===== src/rtl/repetition_serial_decoder_pkg.sv =====
// Shared definitions for the repetition-code serial decoder.
// Holds the decoder FSM state encoding and the constant helpers that
// define the majority threshold, tie detection and counter sizing for
// a given repetition factor. Imported by the top level and the voter.
package repetition_serial_decoder_pkg;

  // COLLECT: shifting in codeword bits; HOLD: presenting a decoded word
  typedef enum logic {
    COLLECT = 1'b0,
    HOLD    = 1'b1
  } dec_state_t;

  // Number of bits needed to hold values 0..max_value, never less than 1
  function automatic int counter_width(input int max_value);
    if (max_value <= 1) begin
      return 1;
    end
    return $clog2(max_value + 1);
  endfunction

  // A group decodes to 1 when its ones count is strictly above this value
  function automatic int majority_threshold(input int repetition_factor);
    return repetition_factor / 2;
  endfunction

  // Only an even number of copies can split exactly in half
  function automatic bit can_tie(input int repetition_factor);
    return (repetition_factor % 2) == 0;
  endfunction

endpackage


===== src/rtl/repetition_group_voter.sv =====
// Combinational vote over one repetition group.
// Takes the number of ones seen in a complete group of copies and reports
// the majority decision, whether the copies disagreed, and whether the
// group split evenly (only reachable for an even repetition factor).
//
// Ports:
//   ones_count     in   ones among the REPETITION_FACTOR copies of one data bit
//   majority       out  decoded data bit (ones strictly above half)
//   non_unanimous  out  copies were a mix of zeros and ones
//   tie            out  exactly half of the copies were ones
module repetition_group_voter
  import repetition_serial_decoder_pkg::*;
#(
  parameter int REPETITION_FACTOR = 3,
  parameter int ONES_WIDTH        = counter_width(REPETITION_FACTOR)
) (
  input  logic [ONES_WIDTH-1:0] ones_count,
  output logic                  majority,
  output logic                  non_unanimous,
  output logic                  tie
);

  localparam logic [ONES_WIDTH-1:0] THRESHOLD =
    ONES_WIDTH'(majority_threshold(REPETITION_FACTOR));
  localparam logic [ONES_WIDTH-1:0] ALL_COPIES = ONES_WIDTH'(REPETITION_FACTOR);
  localparam logic TIE_POSSIBLE = can_tie(REPETITION_FACTOR);

  assign majority      = (ones_count > THRESHOLD);
  assign non_unanimous = (ones_count != '0) && (ones_count != ALL_COPIES);
  // For even factors the threshold is exactly half, so equality is a tie
  assign tie           = TIE_POSSIBLE && (ones_count == THRESHOLD);

endmodule


===== src/rtl/repetition_serial_decoder.sv =====
// Serial decoder for a bitwise repetition code.
// Each data bit arrives as REPETITION_FACTOR consecutive accepted copies,
// data bit 0 first. Every completed group is voted on; once all
// DATA_WIDTH groups are in, the word and its error flags are held for the
// consumer until a valid/ready handshake or an abort.
//
// Ports:
//   clk, rst         clock, asynchronous active-high reset
//   abort            discard the partial word / held word, back to COLLECT
//   in_bit/in_valid  serial codeword input, accepted when in_ready is high
//   in_ready         high while collecting (and not in reset)
//   data_out         decoded word; keeps the last delivered word while collecting
//   out_valid        data_out and flags are valid (HOLD state)
//   out_ready        consumer takes the word
//   error_detected   some group of this word was not unanimous
//   error_corrected  errors seen and every group had a strict majority
//   uncorrectable    some group of this word tied
//   corrected_count  saturating count of corrected data bits since reset
module repetition_serial_decoder
  import repetition_serial_decoder_pkg::*;
#(
  parameter int DATA_WIDTH        = 8,
  parameter int REPETITION_FACTOR = 3,
  parameter int CNT_WIDTH         = 16
) (
  input  logic                  clk,
  input  logic                  rst,
  input  logic                  abort,
  input  logic                  in_bit,
  input  logic                  in_valid,
  output logic                  in_ready,
  output logic [DATA_WIDTH-1:0] data_out,
  output logic                  out_valid,
  input  logic                  out_ready,
  output logic                  error_detected,
  output logic                  error_corrected,
  output logic                  uncorrectable,
  output logic [CNT_WIDTH-1:0]  corrected_count
);

  localparam int REP_W = counter_width(REPETITION_FACTOR);
  localparam int BIT_W = counter_width(DATA_WIDTH - 1);

  localparam logic [REP_W-1:0] REP_LAST = REP_W'(REPETITION_FACTOR - 1);
  localparam logic [BIT_W-1:0] BIT_LAST = BIT_W'(DATA_WIDTH - 1);

  dec_state_t state, next_state;

  logic [REP_W-1:0]      rep_cnt;
  logic [REP_W-1:0]      ones_cnt;
  logic [REP_W-1:0]      ones_total;
  logic [BIT_W-1:0]      bit_cnt;
  logic [DATA_WIDTH-1:0] word_reg;
  logic [DATA_WIDTH-1:0] word_next;
  logic                  err_acc;
  logic                  unc_acc;

  logic accept;
  logic group_done;
  logic word_done;
  logic handshake;
  logic vote_majority;
  logic vote_non_unanimous;
  logic vote_tie;

  // in_ready is gated by rst so nothing looks acceptable during reset
  assign in_ready   = (state == COLLECT) && !rst;
  assign out_valid  = (state == HOLD);
  // A bit presented alongside abort is thrown away
  assign accept     = in_valid && in_ready && !abort;
  assign group_done = accept && (rep_cnt == REP_LAST);
  assign word_done  = group_done && (bit_cnt == BIT_LAST);
  assign handshake  = out_valid && out_ready;

  // Ones in the group including the copy arriving this cycle
  assign ones_total = ones_cnt + REP_W'(in_bit);

  repetition_group_voter #(
    .REPETITION_FACTOR (REPETITION_FACTOR),
    .ONES_WIDTH        (REP_W)
  ) u_voter (
    .ones_count    (ones_total),
    .majority      (vote_majority),
    .non_unanimous (vote_non_unanimous),
    .tie           (vote_tie)
  );

  // Working word with the current group's decision merged in, so the final
  // group can be published to data_out in the same cycle it completes
  always_comb begin
    word_next          = word_reg;
    word_next[bit_cnt] = vote_majority;
  end

  // Per-word flags; a tie anywhere makes the word uncorrectable
  assign error_detected  = err_acc;
  assign uncorrectable   = unc_acc;
  assign error_corrected = err_acc && !unc_acc;

  always_ff @(posedge clk or posedge rst) begin
    if (rst) begin
      state <= COLLECT;
    end else begin
      state <= next_state;
    end
  end

  // abort wins over everything, including a handshake in the same cycle
  always_comb begin
    next_state = state;
    if (abort) begin
      next_state = COLLECT;
    end else begin
      case (state)
        COLLECT: if (word_done) next_state = HOLD;
        HOLD:    if (out_ready) next_state = COLLECT;
        default: next_state = COLLECT;
      endcase
    end
  end

  always_ff @(posedge clk or posedge rst) begin
    if (rst) begin
      rep_cnt         <= '0;
      ones_cnt        <= '0;
      bit_cnt         <= '0;
      word_reg        <= '0;
      data_out        <= '0;
      err_acc         <= 1'b0;
      unc_acc         <= 1'b0;
      corrected_count <= '0;
    end else if (abort || handshake) begin
      // Start a fresh word; data_out and corrected_count are left alone
      rep_cnt  <= '0;
      ones_cnt <= '0;
      bit_cnt  <= '0;
      word_reg <= '0;
      err_acc  <= 1'b0;
      unc_acc  <= 1'b0;
    end else if (accept) begin
      if (group_done) begin
        rep_cnt  <= '0;
        ones_cnt <= '0;
        word_reg <= word_next;
        err_acc  <= err_acc | vote_non_unanimous;
        unc_acc  <= unc_acc | vote_tie;
        if (vote_non_unanimous && !vote_tie && (corrected_count != '1)) begin
          corrected_count <= corrected_count + 1'b1;
        end
        if (word_done) begin
          bit_cnt  <= '0;
          data_out <= word_next;
        end else begin
          bit_cnt <= bit_cnt + 1'b1;
        end
      end else begin
        rep_cnt  <= rep_cnt + 1'b1;
        ones_cnt <= ones_total;
      end
    end
  end

endmodule


===== config.mk =====
export PLATFORM = ihp-sg13g2
export DESIGN_NAME = repetition_serial_decoder
export DESIGN_NICKNAME = d
export VERILOG_FILES = /design/src/rtl/repetition_serial_decoder_pkg.sv /design/src/rtl/repetition_group_voter.sv /design/src/rtl/repetition_serial_decoder.sv
export SDC_FILE = /design/constraint.sdc
export NUM_CORES = 1
export LEC_CHECK = 0
export CAP_MARGIN = 10
export CORE_MARGIN = 25
export CORE_UTILIZATION = 55
export CTS_CLUSTER_DIAMETER = 40
export DETAILED_ROUTE_END_ITERATION = 8
export DONT_BUFFER_PORTS = 1
export GPL_ROUTABILITY_DRIVEN = 0
export PLACE_DENSITY_LB_ADDON = 0.25
export REMOVE_ABC_BUFFERS = 1
export SYNTH_ARGS = -nofsm -noshare
export SYNTH_HDL_FRONTEND = slang
export SYNTH_SLANG_ARGS = --single-unit
export TNS_END_PERCENT = 1

===== constraint.sdc =====
create_clock -name clk -period 1.1 [get_ports clk]
set_input_delay 0.055 -clock clk [delete_from_list [all_inputs] [get_ports clk]]
set_output_delay 0.055 -clock clk [all_outputs]
set_load 0.02 [all_outputs]

---- Word level (Yosys, flattened, before mapping) ----
Cells that the tools add are included.
storage, ports and cells
  register bits ........................... 42
operators by class
  multiplexer cells ....................... 24
  reduce and logical (&&, ||, !) cells .... 20
  bitwise logic cells ..................... 3
  add/subtract/negate cells ............... 4
  equal/unequal tests ..................... 4
  $lt $le $gt $ge ......................... 3
operator list
  kind                                                               number
  two-way mux 8 bit                                                  3
  adder 16 x 1 -> 16 bit, second input constant                      1
  != test 16 bit, second input constant                              1
  two-way mux 2 bit                                                  6
  two-way mux 3 bit                                                  4
  logical AND 1 bit                                                  10
  bitwise mux 8 bit                                                  1
  two-way mux 1 bit                                                  8
  AND reduction 4 bit                                                2
  nonzero test 2 bit                                                 3
  < comparator 3 x 4 -> 1 bit, second input constant                 1
  adder 3 x 1 -> 3 bit, second input constant                        1
  demux 1 bit (select 3 bit)                                         1
  equality test 3 bit, second input constant                         1
  greater-or-equal comparator 3 x 1 -> 1 bit, second input constant  1
  logical NOT 1 bit                                                  3
  adder 2 x 1 -> 2 bit                                               1
  adder 2 x 1 -> 2 bit, second input constant                        1
  equality test 2 bit, second input constant                         1
  > comparator 2 x 1 -> 1 bit, second input constant                 1
  != test 2 bit, second input constant                               1
  NOT 1 bit                                                          2
  one-hot mux 1 bit (2 select lines)                                 1
  AND reduction 2 bit                                                1
  other kinds (2)                                                    2

---- Depth between registers and ports, before layout ----
Gate-level depths: netlist (run 1).
  depth after elaboration ................. 10
  depth in mapped cells ................... 6
  mapped depth without buffers ............ 5

---- By module ----
Synthesis (run 1) repeated with hierarchy kept, for this count alone.
unflattened totals
  cell total of the unflattened synthesis .. 205
  area total of the unflattened synthesis .. 3683.0 um^2
by module, submodules not included
  module                     area each (um^2)  seq. area each (um^2)  times used  cells an instance
  repetition_serial_decoder  3646.7            2008.5                 1           201
  repetition_group_voter     36.3              0.0                    1           4

---- Least setup slack after synthesis (run 1) ----
OpenSTA, ideal clock, no wires.
  kind .................................... flip-flop to flip-flop
  start point ............................. register state, in the netlist out_valid
  end point ............................... register data_out[7]
  arrival ................................. 1103 ps
  setup time .............................. 123 ps
  slack ................................... -126 ps
  buffers on the path ..................... 1
  stages on the path, launching flop included .. 6
  period minus slack after synthesis ...... 1226 ps
  path through ............................ dfrbpq_1 -> nor2_2 -> nand4_1 -> buf_4 -> nor3_2 -> mux2_1
between the ends
  word-level cells in the longest chain between the ends .. 7
RTL lines
  item                                    line                              text
  start, declared                         repetition_serial_decoder.sv:47   dec_state_t state, next_state;
  start signal, assigned                  repetition_serial_decoder.sv:104  state <= next_state;
  NOT 1 bit *                             n/a
  logical AND 1 bit *                     repetition_serial_decoder.sv:67   assign in_ready = (state == COLLECT) && !rst;
  named net in_ready                      repetition_serial_decoder.sv:31   output logic in_ready,
  logical AND 1 bit * (2 in a row)        repetition_serial_decoder.sv:70   assign accept = in_valid && in_ready && !abort;
  logical AND 1 bit                       repetition_serial_decoder.sv:71   assign group_done = accept && (rep_cnt == REP_LAST);
  logical AND 1 bit                       repetition_serial_decoder.sv:72   assign word_done = group_done && (bit_cnt == BIT_LAST);
  AND reduction 4 bit (no source line) *  n/a
  end signal, assigned                    repetition_serial_decoder.sv:152  data_out <= word_next;
  end, declared                           repetition_serial_decoder.sv:32   output logic [DATA_WIDTH-1:0] data_out,
The timed path passes the listed nets; every way through them passes the cells marked *.
A chain may end at the register's enable or synchronous reset.

---- Worst setup path after layout (run 1) ----
  start point ............................. register rep_cnt[1]
  end point ............................... register data_out[5]
between the ends
  word-level cells in the longest chain between the ends .. 4
RTL lines
  item                                    line                              text
  start, declared                         repetition_serial_decoder.sv:49   logic [REP_W-1:0] rep_cnt;
  start signal, assigned                  repetition_serial_decoder.sv:157  rep_cnt <= rep_cnt + 1'b1;
  equality test 2 bit *                   repetition_serial_decoder.sv:71
  logical AND 1 bit *                     repetition_serial_decoder.sv:71
  logical AND 1 bit                       repetition_serial_decoder.sv:72
  AND reduction 4 bit (no source line) *  n/a
Every way passes the cells marked *; elsewhere a longest branch is shown, timed or not.

==> metrics, run 1 <==
die span in y=129 um; placed wire-length estimate after detailed placement=4740 um; Fin. Hold Viols=0; area fraction of the dominant cell type after synthesis=56.8%; result of the run=complete, but fails checks; final non-filler cell total=236; VDD IR-drop max=4780 uV; Area Overhead vs Synth=15.9%; Max clock buf depth=2; data arrival time at the worst-slack endpoint=1220 ps; number of cells on the worst hold path=2; data required time of the critical path=1200 ps; antenna violations before repair=0; Root Driver=sg13g2_buf_4; violations in the final reports=negative setup slack; total number of clock tree sinks=40; Commonest cells post-synth=sg13g2_dfrbpq_1, sg13g2_nor2_1, sg13g2_nand2_1, sg13g2_mux2_1, sg13g2_a21oi_1; endpoint of the most critical register-to-register path=data_out[5]$_DFFE_PP0P_; post-route cell area=4000 um^2; DRC viols=0; standby leakage power=146 nW; Clock Pin Slew Worst Setup and Hold Paths=40 ps; Sequential Power Share=74.4%; layout net count=244; combined global-route utilization of all metal layers=5.34%; Syn. warnings=1; switch share=13.2%; first-pass GRT wire length=9500 um; number of buffers created by CTS=9; Die X=129 um; final antenna diode count=0; pin count of the biggest net entering global routing=9; dominant cell type by area after synthesis=sg13g2_dfrbpq_1; number of iterations in the first detailed-routing pass=4; overall power=2.64 mW; hold path startpoint=abort; clock latency at the later pin of the worst-skew pair=220 ps; core region area=5950 um^2; Starting Density=58.0%; number of flip-flops under the largest register name=16; Seq/Total Area, Yosys=56.8%; Starting DRT DRC Count=106; critical path fanouts, max=8; share of final-layout standard cells stronger than drive strength 1=14.8%; cell count after placement=222; most frequently used cell type in the post-synthesis netlist=sg13g2_dfrbpq_1; Routed WL per cell=25.5 um; unrepaired setup endpoints after global routing=yes; Post-Route Setup TNS=-100 ps; number of cells produced by synthesis=186; max capacitance violation total=0; crit path capture type=register; crit start category=register; number of ports placed on the die boundary=35; final count of pins violating max slew=0; Synth area leaders=sg13g2_dfrbpq_1, sg13g2_mux2_1, sg13g2_nor2_1; share of total power in combinational logic=3.3%; fraction of power consumed by the clock network=22.3%; Worst Clk Skew=5.01 ps; relative slew slack=90.1%; Port Buffers=0; Primary FF master, synth=sg13g2_dfrbpq_1; max-fanout violation count=0; Metal2 wire length=3300 um; Tightest Pin Transition=249 ps; total net switching power=0.350 mW; number of global-route vias before repair=1,496; mapped cell area=3450 um^2; Final WS setup=-19.7 ps; Power per Cell Area=660 nW/um^2; # rows=20; wire length after detailed routing=6010 um; end of the worst hold path=rep_cnt[0]$_DFFE_PP0P_; vias per inst=5.98; flip-flop and latch count after synthesis=40; post-route minimum period=1120 ps; overflow left after global routing=0; Crit Path Category=reg2reg; die outline area=16,700 um^2; synthesized area divided by synthesized cell count=18.6 um^2; type of the most critical hold path=in2reg; routed wire length on Metal4=158 um; flop-to-flop setup slack=-20 ps; Metal3 wirelength from detailed routing=2530 um; CTS tree=done; Finish-stage setup viols=12; minimum setup slack after placement=-46.2 ps; count of antenna-violating nets left after detailed routing=0; maximum frequency from static timing analysis=893 MHz; Distinct cells, synth=29; depth of the CTS H-tree=3; final core occ=67.3%; total vias in the final route=1,411; r2r worst-path depth=7; launch instance of the worst register-to-register path=rep_cnt[1]$_DFFE_PP0P_; worst hold slack=30.9 ps; dpl cell area=3760 um^2; Tap Cells=0; Tcrit/Tclk final=102%; Internal Pwr Total=2.29 mW
[worst max-delay path, cell delays in order (launching register included)]
cell             delay [ps]
sg13g2_dfrbpq_1         190
sg13g2_nor2b_2          120
sg13g2_nand4_1          100
sg13g2_buf_4            120
sg13g2_buf_1             80
sg13g2_nor3_2           110
sg13g2_buf_8            120
sg13g2_mux2_1           160
[logic make-up after synthesis]
group	Yosys count	synth area share, %
multiplexers	12	6.31
buffers and inverters	16	3.05
AO/OA/AOI/OAI	18	4.99
flip-flops	40	56.8
XOR/XNOR	14	5.89
other	1	0.210
AND/OR/NAND/NOR	85	22.8
[what timing repair did]
item	in CTS	in global routing
hold buffers	2	0
setup endpoints to repair	12	28
setup buffers	0	3
pin swaps	3	10
resized for setup	5	6
hold endpoints to repair	1	0
[how the worst max path moves through the flow]
| stage | end | depth (start not counted) | start | slack, ps |
|---|---|---|---|---|
| global route | corrected_count[9]$_DFFE_PP0P_ | 5 | corrected_count[3]$_DFFE_PP0P_ | -90 |
| finish | data_out[5]$_DFFE_PP0P_ | 7 | rep_cnt[1]$_DFFE_PP0P_ | -20 |
| global placement | corrected_count[9]$_DFFE_PP0P_ | 6 | rep_cnt[1]$_DFFE_PP0P_ | 3 |
| detailed placement | word_reg[0]$_DFFE_PP0P_ | 6 | rep_cnt[1]$_DFFE_PP0P_ | -50 |
| CTS | word_reg[6]$_DFFE_PP0P_ | 6 | rep_cnt[1]$_DFFE_PP0P_ | -20 |
| floorplan | data_out[7]$_DFFE_PP0P_ | 4 | out_valid$_DFF_PP0_ | -340 |
[final cells by class]
type	count	area [um^2]
clock buffer	9	131
fill	268	1950
inverter	10	54.4
multi-input combinational	129	1420
sequential	40	1960
tie	1	7.26
timing repair buffer	47	425
[layer usage]
| layer | GRT usage (%) | share of wire, % | vias up |
|---|---|---|---|
| Metal3 | 7.99 | 42 | 25 |
| Metal5 | 0 | 0.27 | - |
| Metal2 | 14.1 | 55 | 626 |
| Metal4 | 0.0568 | 2.6 | 3 |
| Metal1 | - | - | 757 |
[power groups by stage]
| stage | logic, mW | clock network, mW | registers (mW) |
|---|---|---|---|
| 2_1_floorplan | 0.0428 | 0 | 1.99 |
| 3_3_place_gp | 0.0784 | 0 | 1.99 |
| 3_5_place_dp | 0.0813 | 0 | 1.99 |
| 4_1_cts | 0.0864 | 0.613 | 1.96 |
| 5_1_grt | 0.0972 | 0.666 | 1.96 |
| 6_report | 0.0866 | 0.590 | 1.96 |
[cell usage in the layout (no fill, tap or decap), types with 2 or more instances in the layout]
cell and instances:
sg13g2_dfrbpq_1 39, sg13g2_nand3_1 6, sg13g2_buf_8 2, sg13g2_buf_4 12, sg13g2_buf_2 6, sg13g2_nor2_2 3
sg13g2_a21o_1 2, sg13g2_inv_1 10, sg13g2_or2_1 3, sg13g2_nor2_1 20, sg13g2_buf_1 34, sg13g2_nor4_2 5
sg13g2_nor2b_1 5, sg13g2_nand2_1 16, sg13g2_a21oi_1 11, sg13g2_xnor2_1 10, sg13g2_nand4_1 4, sg13g2_xor2_1 4
sg13g2_mux2_1 12, sg13g2_dlygate4sd3_1 2, sg13g2_nor3_1 7, sg13g2_o21ai_1 4, sg13g2_nand2b_1 6, sg13g2_nor3_2 4
No activity file was read; power rests on OpenSTA's default activity.
==> inputs of run 2 (changes only) <==
- ABC_AREA: default -> 1
==> metrics, run 2 <==
Final WS setup=-235 ps (-216 ps); number of flip-flops under the largest register name=16 (unchanged); maximum frequency from static timing analysis=749 MHz (-16%); placed wire-length estimate after detailed placement=5250 um (+11%); area share of and/or/nand/nor cells after synthesis=22.1% (-0.69 points); maximum cell stage delay along the critical path=200 ps (about the same); mapped cell area=3570 um^2 (+3.4%); max capacitance violation total=0 (unchanged); violations in the final reports=negative setup slack; Seq/Total Area, Yosys=56.3% (-0.47 points); Area Overhead vs Synth=18.6%; share of final-layout standard cells stronger than drive strength 1=12.5% (-2.3 points); Worst Clk Skew=2.26 ps (-2.75 ps); number of stages on the worst setup path=10 (+3); filler instances=292 (+9.0%); Root Driver=sg13g2_buf_4; dominant cell type by area after synthesis=sg13g2_dfrbpq_1; cell count after placement=277 (+25%); end of the worst hold path=bit_cnt[0]$_DFFE_PP0P_; final count of pins violating max slew=0 (unchanged); layout net count=296 (+21%); core region area=6020 um^2 (+1.2%); data arrival time at the worst-slack endpoint=1450 ps (+230 ps); cell family with most CP delay=simple AND/OR/NAND/NOR gates; Primary FF master, synth=sg13g2_dfrbpq_1; Max clock buf depth=2 (unchanged); relative slew slack=90.9% (+0.85 points); Distinct cells, synth=24 (-17%); hold path startpoint=abort; final antenna diode count=0 (unchanged); Commonest cells post-synth=sg13g2_dfrbpq_1, sg13g2_nand2_1, sg13g2_inv_1, sg13g2_o21ai_1; Buf/Inv on CP=1 (-2); Synth area leaders=sg13g2_dfrbpq_1, sg13g2_nand2_1, sg13g2_o21ai_1; Fin. Hold Viols=0 (unchanged); global-route layer with the greatest usage=Metal2; Global Route Metal4 Usage=0.105% (+0.049 points); critical path fanouts, max=2 (-6); combined global-route utilization of all metal layers=5.66% (+0.32 points); commonest non-fill, non-tap cell in the layout=sg13g2_buf_1; data required time of the critical path=1210 ps (about the same); Slowest-stage cell, CP=sg13g2_dfrbpq_2; global-route track usage on Metal2=13.9% (-0.12 points); type of the most critical hold path=in2reg; antenna violations before repair=0 (unchanged); most frequent cells in the layout=sg13g2_buf_1, sg13g2_nand2_1, sg13g2_dfrbpq_1; synthesized area divided by synthesized cell count=16.1 um^2 (-13%); Tcrit/Tclk final=121% (+20 points); r2r worst-path depth=10 (+3); largest family of logic cells by synthesized area=simple AND/OR/NAND/NOR gates; area of the multi-input gates=1360 um^2 (-4.5%); Tightest Pin Transition=228 ps (-21.2 ps); unrepaired setup endpoints after global routing=yes; number of iterations in the first detailed-routing pass=4 (unchanged); post-route minimum period=1340 ps (+216 ps); wire length after detailed routing=6750 um (+12%); Die X=131 um (+1.0%); sequence of cells on the critical path=nand2_2 -> nor3_2 -> nand4_1 -> nor3_2 -> nand4_1 -> buf_1 -> nor3_2 -> nand3_1 -> nand2_1 -> nand2_1; worst hold slack=8.22 ps (-22.7 ps); xor and xnor fraction of the mapped netlist area=5.69% (-0.19 points); Routed WL per cell=22.9 um (-10%); depth of the CTS H-tree=3 (unchanged); flop-to-flop setup slack=-240 ps (-220 ps); area fraction of the dominant cell type after synthesis=56.3% (-0.47 points); Sequential Area=2010 um^2 (+2.7%); number of ports placed on the die boundary=35 (unchanged); Finish-stage setup viols=17 (+5); clock latency at the later pin of the worst-skew pair=220 ps (about the same); CP most frequent cell=sg13g2_nor3_2; Global Route Metal3 Usage=9.14% (+1.2 points); total vias in the final route=1,659 (+18%); multiplexer fraction of the synthesized cell area=0.508% (-5.8 points); overflow left after global routing=0 (unchanged); # rows=20 (unchanged); crit start category=register; number of global-route vias before repair=1,794 (+20%); Port Buffers=0 (unchanged); Power per Cell Area=678 nW/um^2 (+2.8%); total number of clock tree sinks=41 (+2.5%); Starting Density=59.2% (+1.2 points); max-fanout violation count=0 (unchanged); vias per inst=5.62 (-5.9%); flip-flop and latch count after synthesis=41 (+2.5%); crit path capture type=register; die outline area=17,000 um^2 (+2.1%); die span in y=131 um (+1.0%); number of cells on the worst hold path=3 (+1); CTS tree=done; VDD IR-drop max=8160 uV (+71%); count of antenna-violating nets left after detailed routing=0 (unchanged); number of buffers created by CTS=9 (unchanged); final non-filler cell total=295 (+25%); Syn. warnings=1 (unchanged); first-pass GRT wire length=11,000 um (+16%); number of cells produced by synthesis=222 (+19%); pin count of the biggest net entering global routing=9 (unchanged); Clock Pin Slew Worst Setup and Hold Paths=40 ps (about the same); Tap Cells=0 (unchanged); endpoint of the most critical register-to-register path=corrected_count[14]$_DFFE_PP0P_; result of the run=complete, but fails checks; Starting DRT DRC Count=79 (-25%); buffers inserted during post-CTS setup optimization=0 (unchanged); Crit Path Category=reg2reg; compound-cell area share of the yosys netlist=9.00% (+4.0 points); launch instance of the worst register-to-register path=corrected_count[1]$_DFFE_PP0P_; DRC viols=0 (unchanged); standby leakage power=131 nW (-10%)
==> run 2: cell count changes in the layout (fill, tap and decap cells not counted), moves of 9 or more <==
cell and change:
sg13g2_inv_1 +27, sg13g2_nand3_1 +9, sg13g2_mux2_1 -11, sg13g2_nand2_1 +23
sg13g2_o21ai_1 +23, sg13g2_buf_1 +18
==> run 2: tightest hold or removal path: cells and delay by family <==
kind	cells	cell delay, ps
buffers and inverters	1	50
and+or+nand+nor	1	30
AOI/OAI and AO/OA	1	60
==> run 2: cell type report <==
type	instances	share of cell area (%)
clock buffers	9	3.09
clock inverters	7	0.900
inverters	33	4.46
multi-input cells	142	32.1
flip-flops and latches	41	47.6
tie cells	1	0.171
repair buffers	62	11.7
==> run 2: what timing repair did <==
item / CTS / global route
hold buffers: 2 / 0
resized for setup: 9 / 7
endpoints found under the hold margin: 1 / 0
pin swaps: 1 / 3
setup endpoints to repair: 34 / 34
==> run 2: how the worst max path moves through the flow <==
stage                                         from                         endpoint  slack (ps)
finish              corrected_count[1]$_DFFE_PP0P_  corrected_count[14]$_DFFE_PP0P_        -240
detailed placement  corrected_count[1]$_DFFE_PP0P_  corrected_count[14]$_DFFE_PP0P_        -230
global placement    corrected_count[1]$_DFFE_PP0P_  corrected_count[14]$_DFFE_PP0P_        -140
global route        corrected_count[3]$_DFFE_PP0P_  corrected_count[14]$_DFFE_PP0P_        -380
floorplan                      out_valid$_DFF_PP0_   corrected_count[7]$_DFFE_PP0P_        -390
CTS                 corrected_count[1]$_DFFE_PP0P_   corrected_count[8]$_DFFE_PP0P_        -250
==> run 2: through the flow <==
stage	setup slack (ps)	utilization [%]	TNS, ps	total power [mW]	instance area, um^2
CTS	-246	69.9	-3250	2.88	4210
global placement	-140	66.1	-1750	2.22	3980
finish	-235	70.3	-2960	2.87	4230
global route	-376	70.3	-5790	2.97	4230
floorplan	-391	-	-8960	2.17	3530
detailed placement	-230	66.1	-4250	2.22	3980
==> run 2: per-layer routing <==
metal	wire length (um)	vias up
Metal1	-	891
Metal2	3530	739
Metal3	3080	29
Metal4	148	0
Metal5	0	-
==> run 2: kinds of logic after synthesis <==
kind of cell | Yosys count
compound gates | 35
xor+xnor | 14
buf+inv | 38
flops | 41
mux | 1
other cells | 1
simple gates | 92
==> run 2: power breakdown <==
| group | internal (mW) | switching (mW) |
|---|---|---|
| clock network | 0.319 | 0.341 |
| logic | 0.0566 | 0.102 |
| registers | 2.03 | 0.0178 |
==> inputs of run 3 (changes only) <==
- clock period: 1.1 -> 1.28 ns (I/O delays scaled with it)
==> metrics, run 3 (same netlist as run 2, synthesis figures left out) <==
dpl cell area=3790 um^2 (-4.7%); result of the run=complete, but fails checks; Tap Cells=0 (unchanged); relative slew slack=90.4% (-0.54 points); die outline area=17,000 um^2 (unchanged); max-fanout violation count=0 (unchanged); Slowest-stage cell, CP=sg13g2_dfrbpq_2; unrepaired setup endpoints after global routing=yes; Root Driver=sg13g2_buf_4; Routed WL per cell=23.9 um (+4.6%); Clock Pin Slew Worst Setup and Hold Paths=40 ps (about the same); max capacitance violation total=0 (unchanged); end of the worst hold path=ones_cnt[1]$_DFFE_PP0P_; share of final-layout standard cells stronger than drive strength 1=11.8% (-0.71 points); post-route cell area=4120 um^2 (-2.7%); number of global-route vias before repair=1,672 (-6.8%); final count of pins violating max slew=0 (unchanged); sequence of cells on the critical path=inv_4 -> nor3_2 -> nand4_1 -> nor3_2 -> nand4_1 -> buf_2 -> nor3_2 -> nand3_1 -> nand2_1 -> nand2_1; CTS tree=done; core region area=6020 um^2 (unchanged); number of iterations in the first detailed-routing pass=4 (unchanged); final antenna diode count=0 (unchanged); share of total power in combinational logic=5.3% (-0.2 points); layout net count=280 (-5.4%); antenna violations before repair=0 (unchanged); Die X=131 um (unchanged); most frequent cells in the layout=sg13g2_nand2_1, sg13g2_dfrbpq_1, sg13g2_buf_1; Worst Clk Skew=3.42 ps (+1.16 ps); wire length after detailed routing=6680 um (-1.1%); Starting DRT DRC Count=116 (+47%); count of antenna-violating nets left after detailed routing=0 (unchanged); flop-to-flop setup slack=-100 ps (+140 ps); Tcrit/Tclk final=107% (-14 points); Post-Route Setup TNS=-957 ps (+2000 ps); endpoint of the most critical register-to-register path=corrected_count[14]$_DFFE_PP0P_; number of cells on the worst hold path=3 (unchanged); Starting Density=59.2% (unchanged); Buf/Inv on CP=2 (+1); depth of the CTS H-tree=3 (unchanged); total net switching power=0.395 mW (-14%); worst hold slack=22.6 ps (+14.4 ps); total vias in the final route=1,661 (+0.12%); first-pass GRT wire length=10,700 um (-2.7%); overflow left after global routing=0 (unchanged); Max clock buf depth=2 (unchanged); maximum cell stage delay along the critical path=210 ps (about the same); maximum frequency from static timing analysis=727 MHz (-2.9%); placed wire-length estimate after detailed placement=4950 um (-5.7%); critical path fanouts, max=3 (+1); number of flip-flops under the largest register name=16 (unchanged); Area Overhead vs Synth=15.4%; Power per Cell Area=598 nW/um^2 (-12%); Final WS setup=-95.4 ps (+140 ps); clock latency at the later pin of the worst-skew pair=230 ps (about the same); Crit Path Category=reg2reg; combined global-route utilization of all metal layers=5.62% (-0.040 points); CP most frequent cell=sg13g2_nor3_2; # rows=20 (unchanged); cell family with most CP delay=simple AND/OR/NAND/NOR gates; VDD IR-drop max=5790 uV (-29%); post-route minimum period=1380 ps (+40.2 ps); crit path capture type=register; final core occ=68.3% (-1.9 points); violations in the final reports=negative setup slack; type of the most critical hold path=in2reg; fraction of power consumed by the clock network=23.1% (about the same); die span in y=131 um (unchanged); Fin. Hold Viols=0 (unchanged); hold path startpoint=out_ready; Tightest Pin Transition=242 ps (+13.5 ps); Port Buffers=0 (unchanged); data required time of the critical path=1390 ps (+180 ps); pin count of the biggest net entering global routing=9 (unchanged); DRC viols=0 (unchanged); number of ports placed on the die boundary=35 (unchanged); r2r worst-path depth=10 (unchanged); Finish-stage setup viols=15 (-2); Internal Pwr Total=2.07 mW (-14%); standby leakage power=140 nW (+7.0%); total number of clock tree sinks=41 (unchanged); crit start category=register; Sequential Power Share=71.6% (+0.2 points); vias per inst=5.95 (+5.9%); launch instance of the worst register-to-register path=corrected_count[2]$_DFFE_PP0P_; number of buffers created by CTS=9 (unchanged); switch share=16.1% (about the same); data arrival time at the worst-slack endpoint=1490 ps (+40 ps); overall power=2.46 mW (-14%); filler instances=288 (-1.4%)
## run 3: power by group through the flow
stage	combinational [mW]	sequential, mW	clock [mW]
2_1_floorplan	0.0778	1.79	0
3_3_place_gp	0.117	1.78	0
3_5_place_dp	0.120	1.78	0
4_1_cts	0.129	1.76	0.583
5_1_grt	0.145	1.76	0.638
6_report	0.131	1.76	0.568
## run 3: how the worst max path moves through the flow
stage / start / end / depth (start not counted)
global route: corrected_count[2]$_DFFE_PP0P_ / corrected_count[14]$_DFFE_PP0P_ / 10
floorplan: out_valid$_DFF_PP0_ / corrected_count[7]$_DFFE_PP0P_ / 9
CTS: corrected_count[0]$_DFFE_PP0P_ / corrected_count[10]$_DFFE_PP0P_ / 11
finish: corrected_count[2]$_DFFE_PP0P_ / corrected_count[14]$_DFFE_PP0P_ / 10
detailed placement: corrected_count[2]$_DFFE_PP0P_ / corrected_count[14]$_DFFE_PP0P_ / 10
global placement: ones_cnt[0]$_DFFE_PP0P_ / corrected_count[11]$_DFFE_PP0P_ / 9
## run 3: per-layer routing
metal	routed length [um]	GRT usage, %	vias to the layer above	part of all wire [%]
Metal1	-	-	853	-
Metal2	3340	13.5	765	50
Metal3	3120	9.24	43	47
Metal4	225	0.211	0	3.4
Metal5	0	0	-	0
## run 3: worst register-to-register path, delay by kind of cell (launching register included)
| family | cells | stage delay (ps) |
|---|---|---|
| AND/OR/NAND/NOR | 8 | 880 |
| flip-flops | 1 | 210 |
| buffers and inverters | 2 | 160 |
## run 3: area by class of cell
cell class | count | area [um^2] | share of cell area, %
clock buffers | 9 | 131 | 3.17
clock inverters | 7 | 38.1 | 0.926
flip-flops and latches | 41 | 2010 | 48.9
tie cells | 1 | 7.26 | 0.176
multi-input cells | 142 | 1370 | 33.3
inverters | 33 | 189 | 4.58
repair buffers | 46 | 370 | 8.99
## run 3: repair_timing
item,4_1_cts,5_1_grt
endpoints found under the hold margin,4,0
endpoints found under the setup margin,13,35
setup buffers,7,0
hold buffers,3,0
resized for setup,5,9
pin swaps,3,4
cloned,0,0
## run 3: per-stage QoR
step | cells | worst slack [ps]
finish | 279 | -95.4
global route | 279 | -197
CTS | 279 | -99.7
detailed placement | 253 | -86.4
global placement | 253 | 34.9
floorplan | 217 | -211
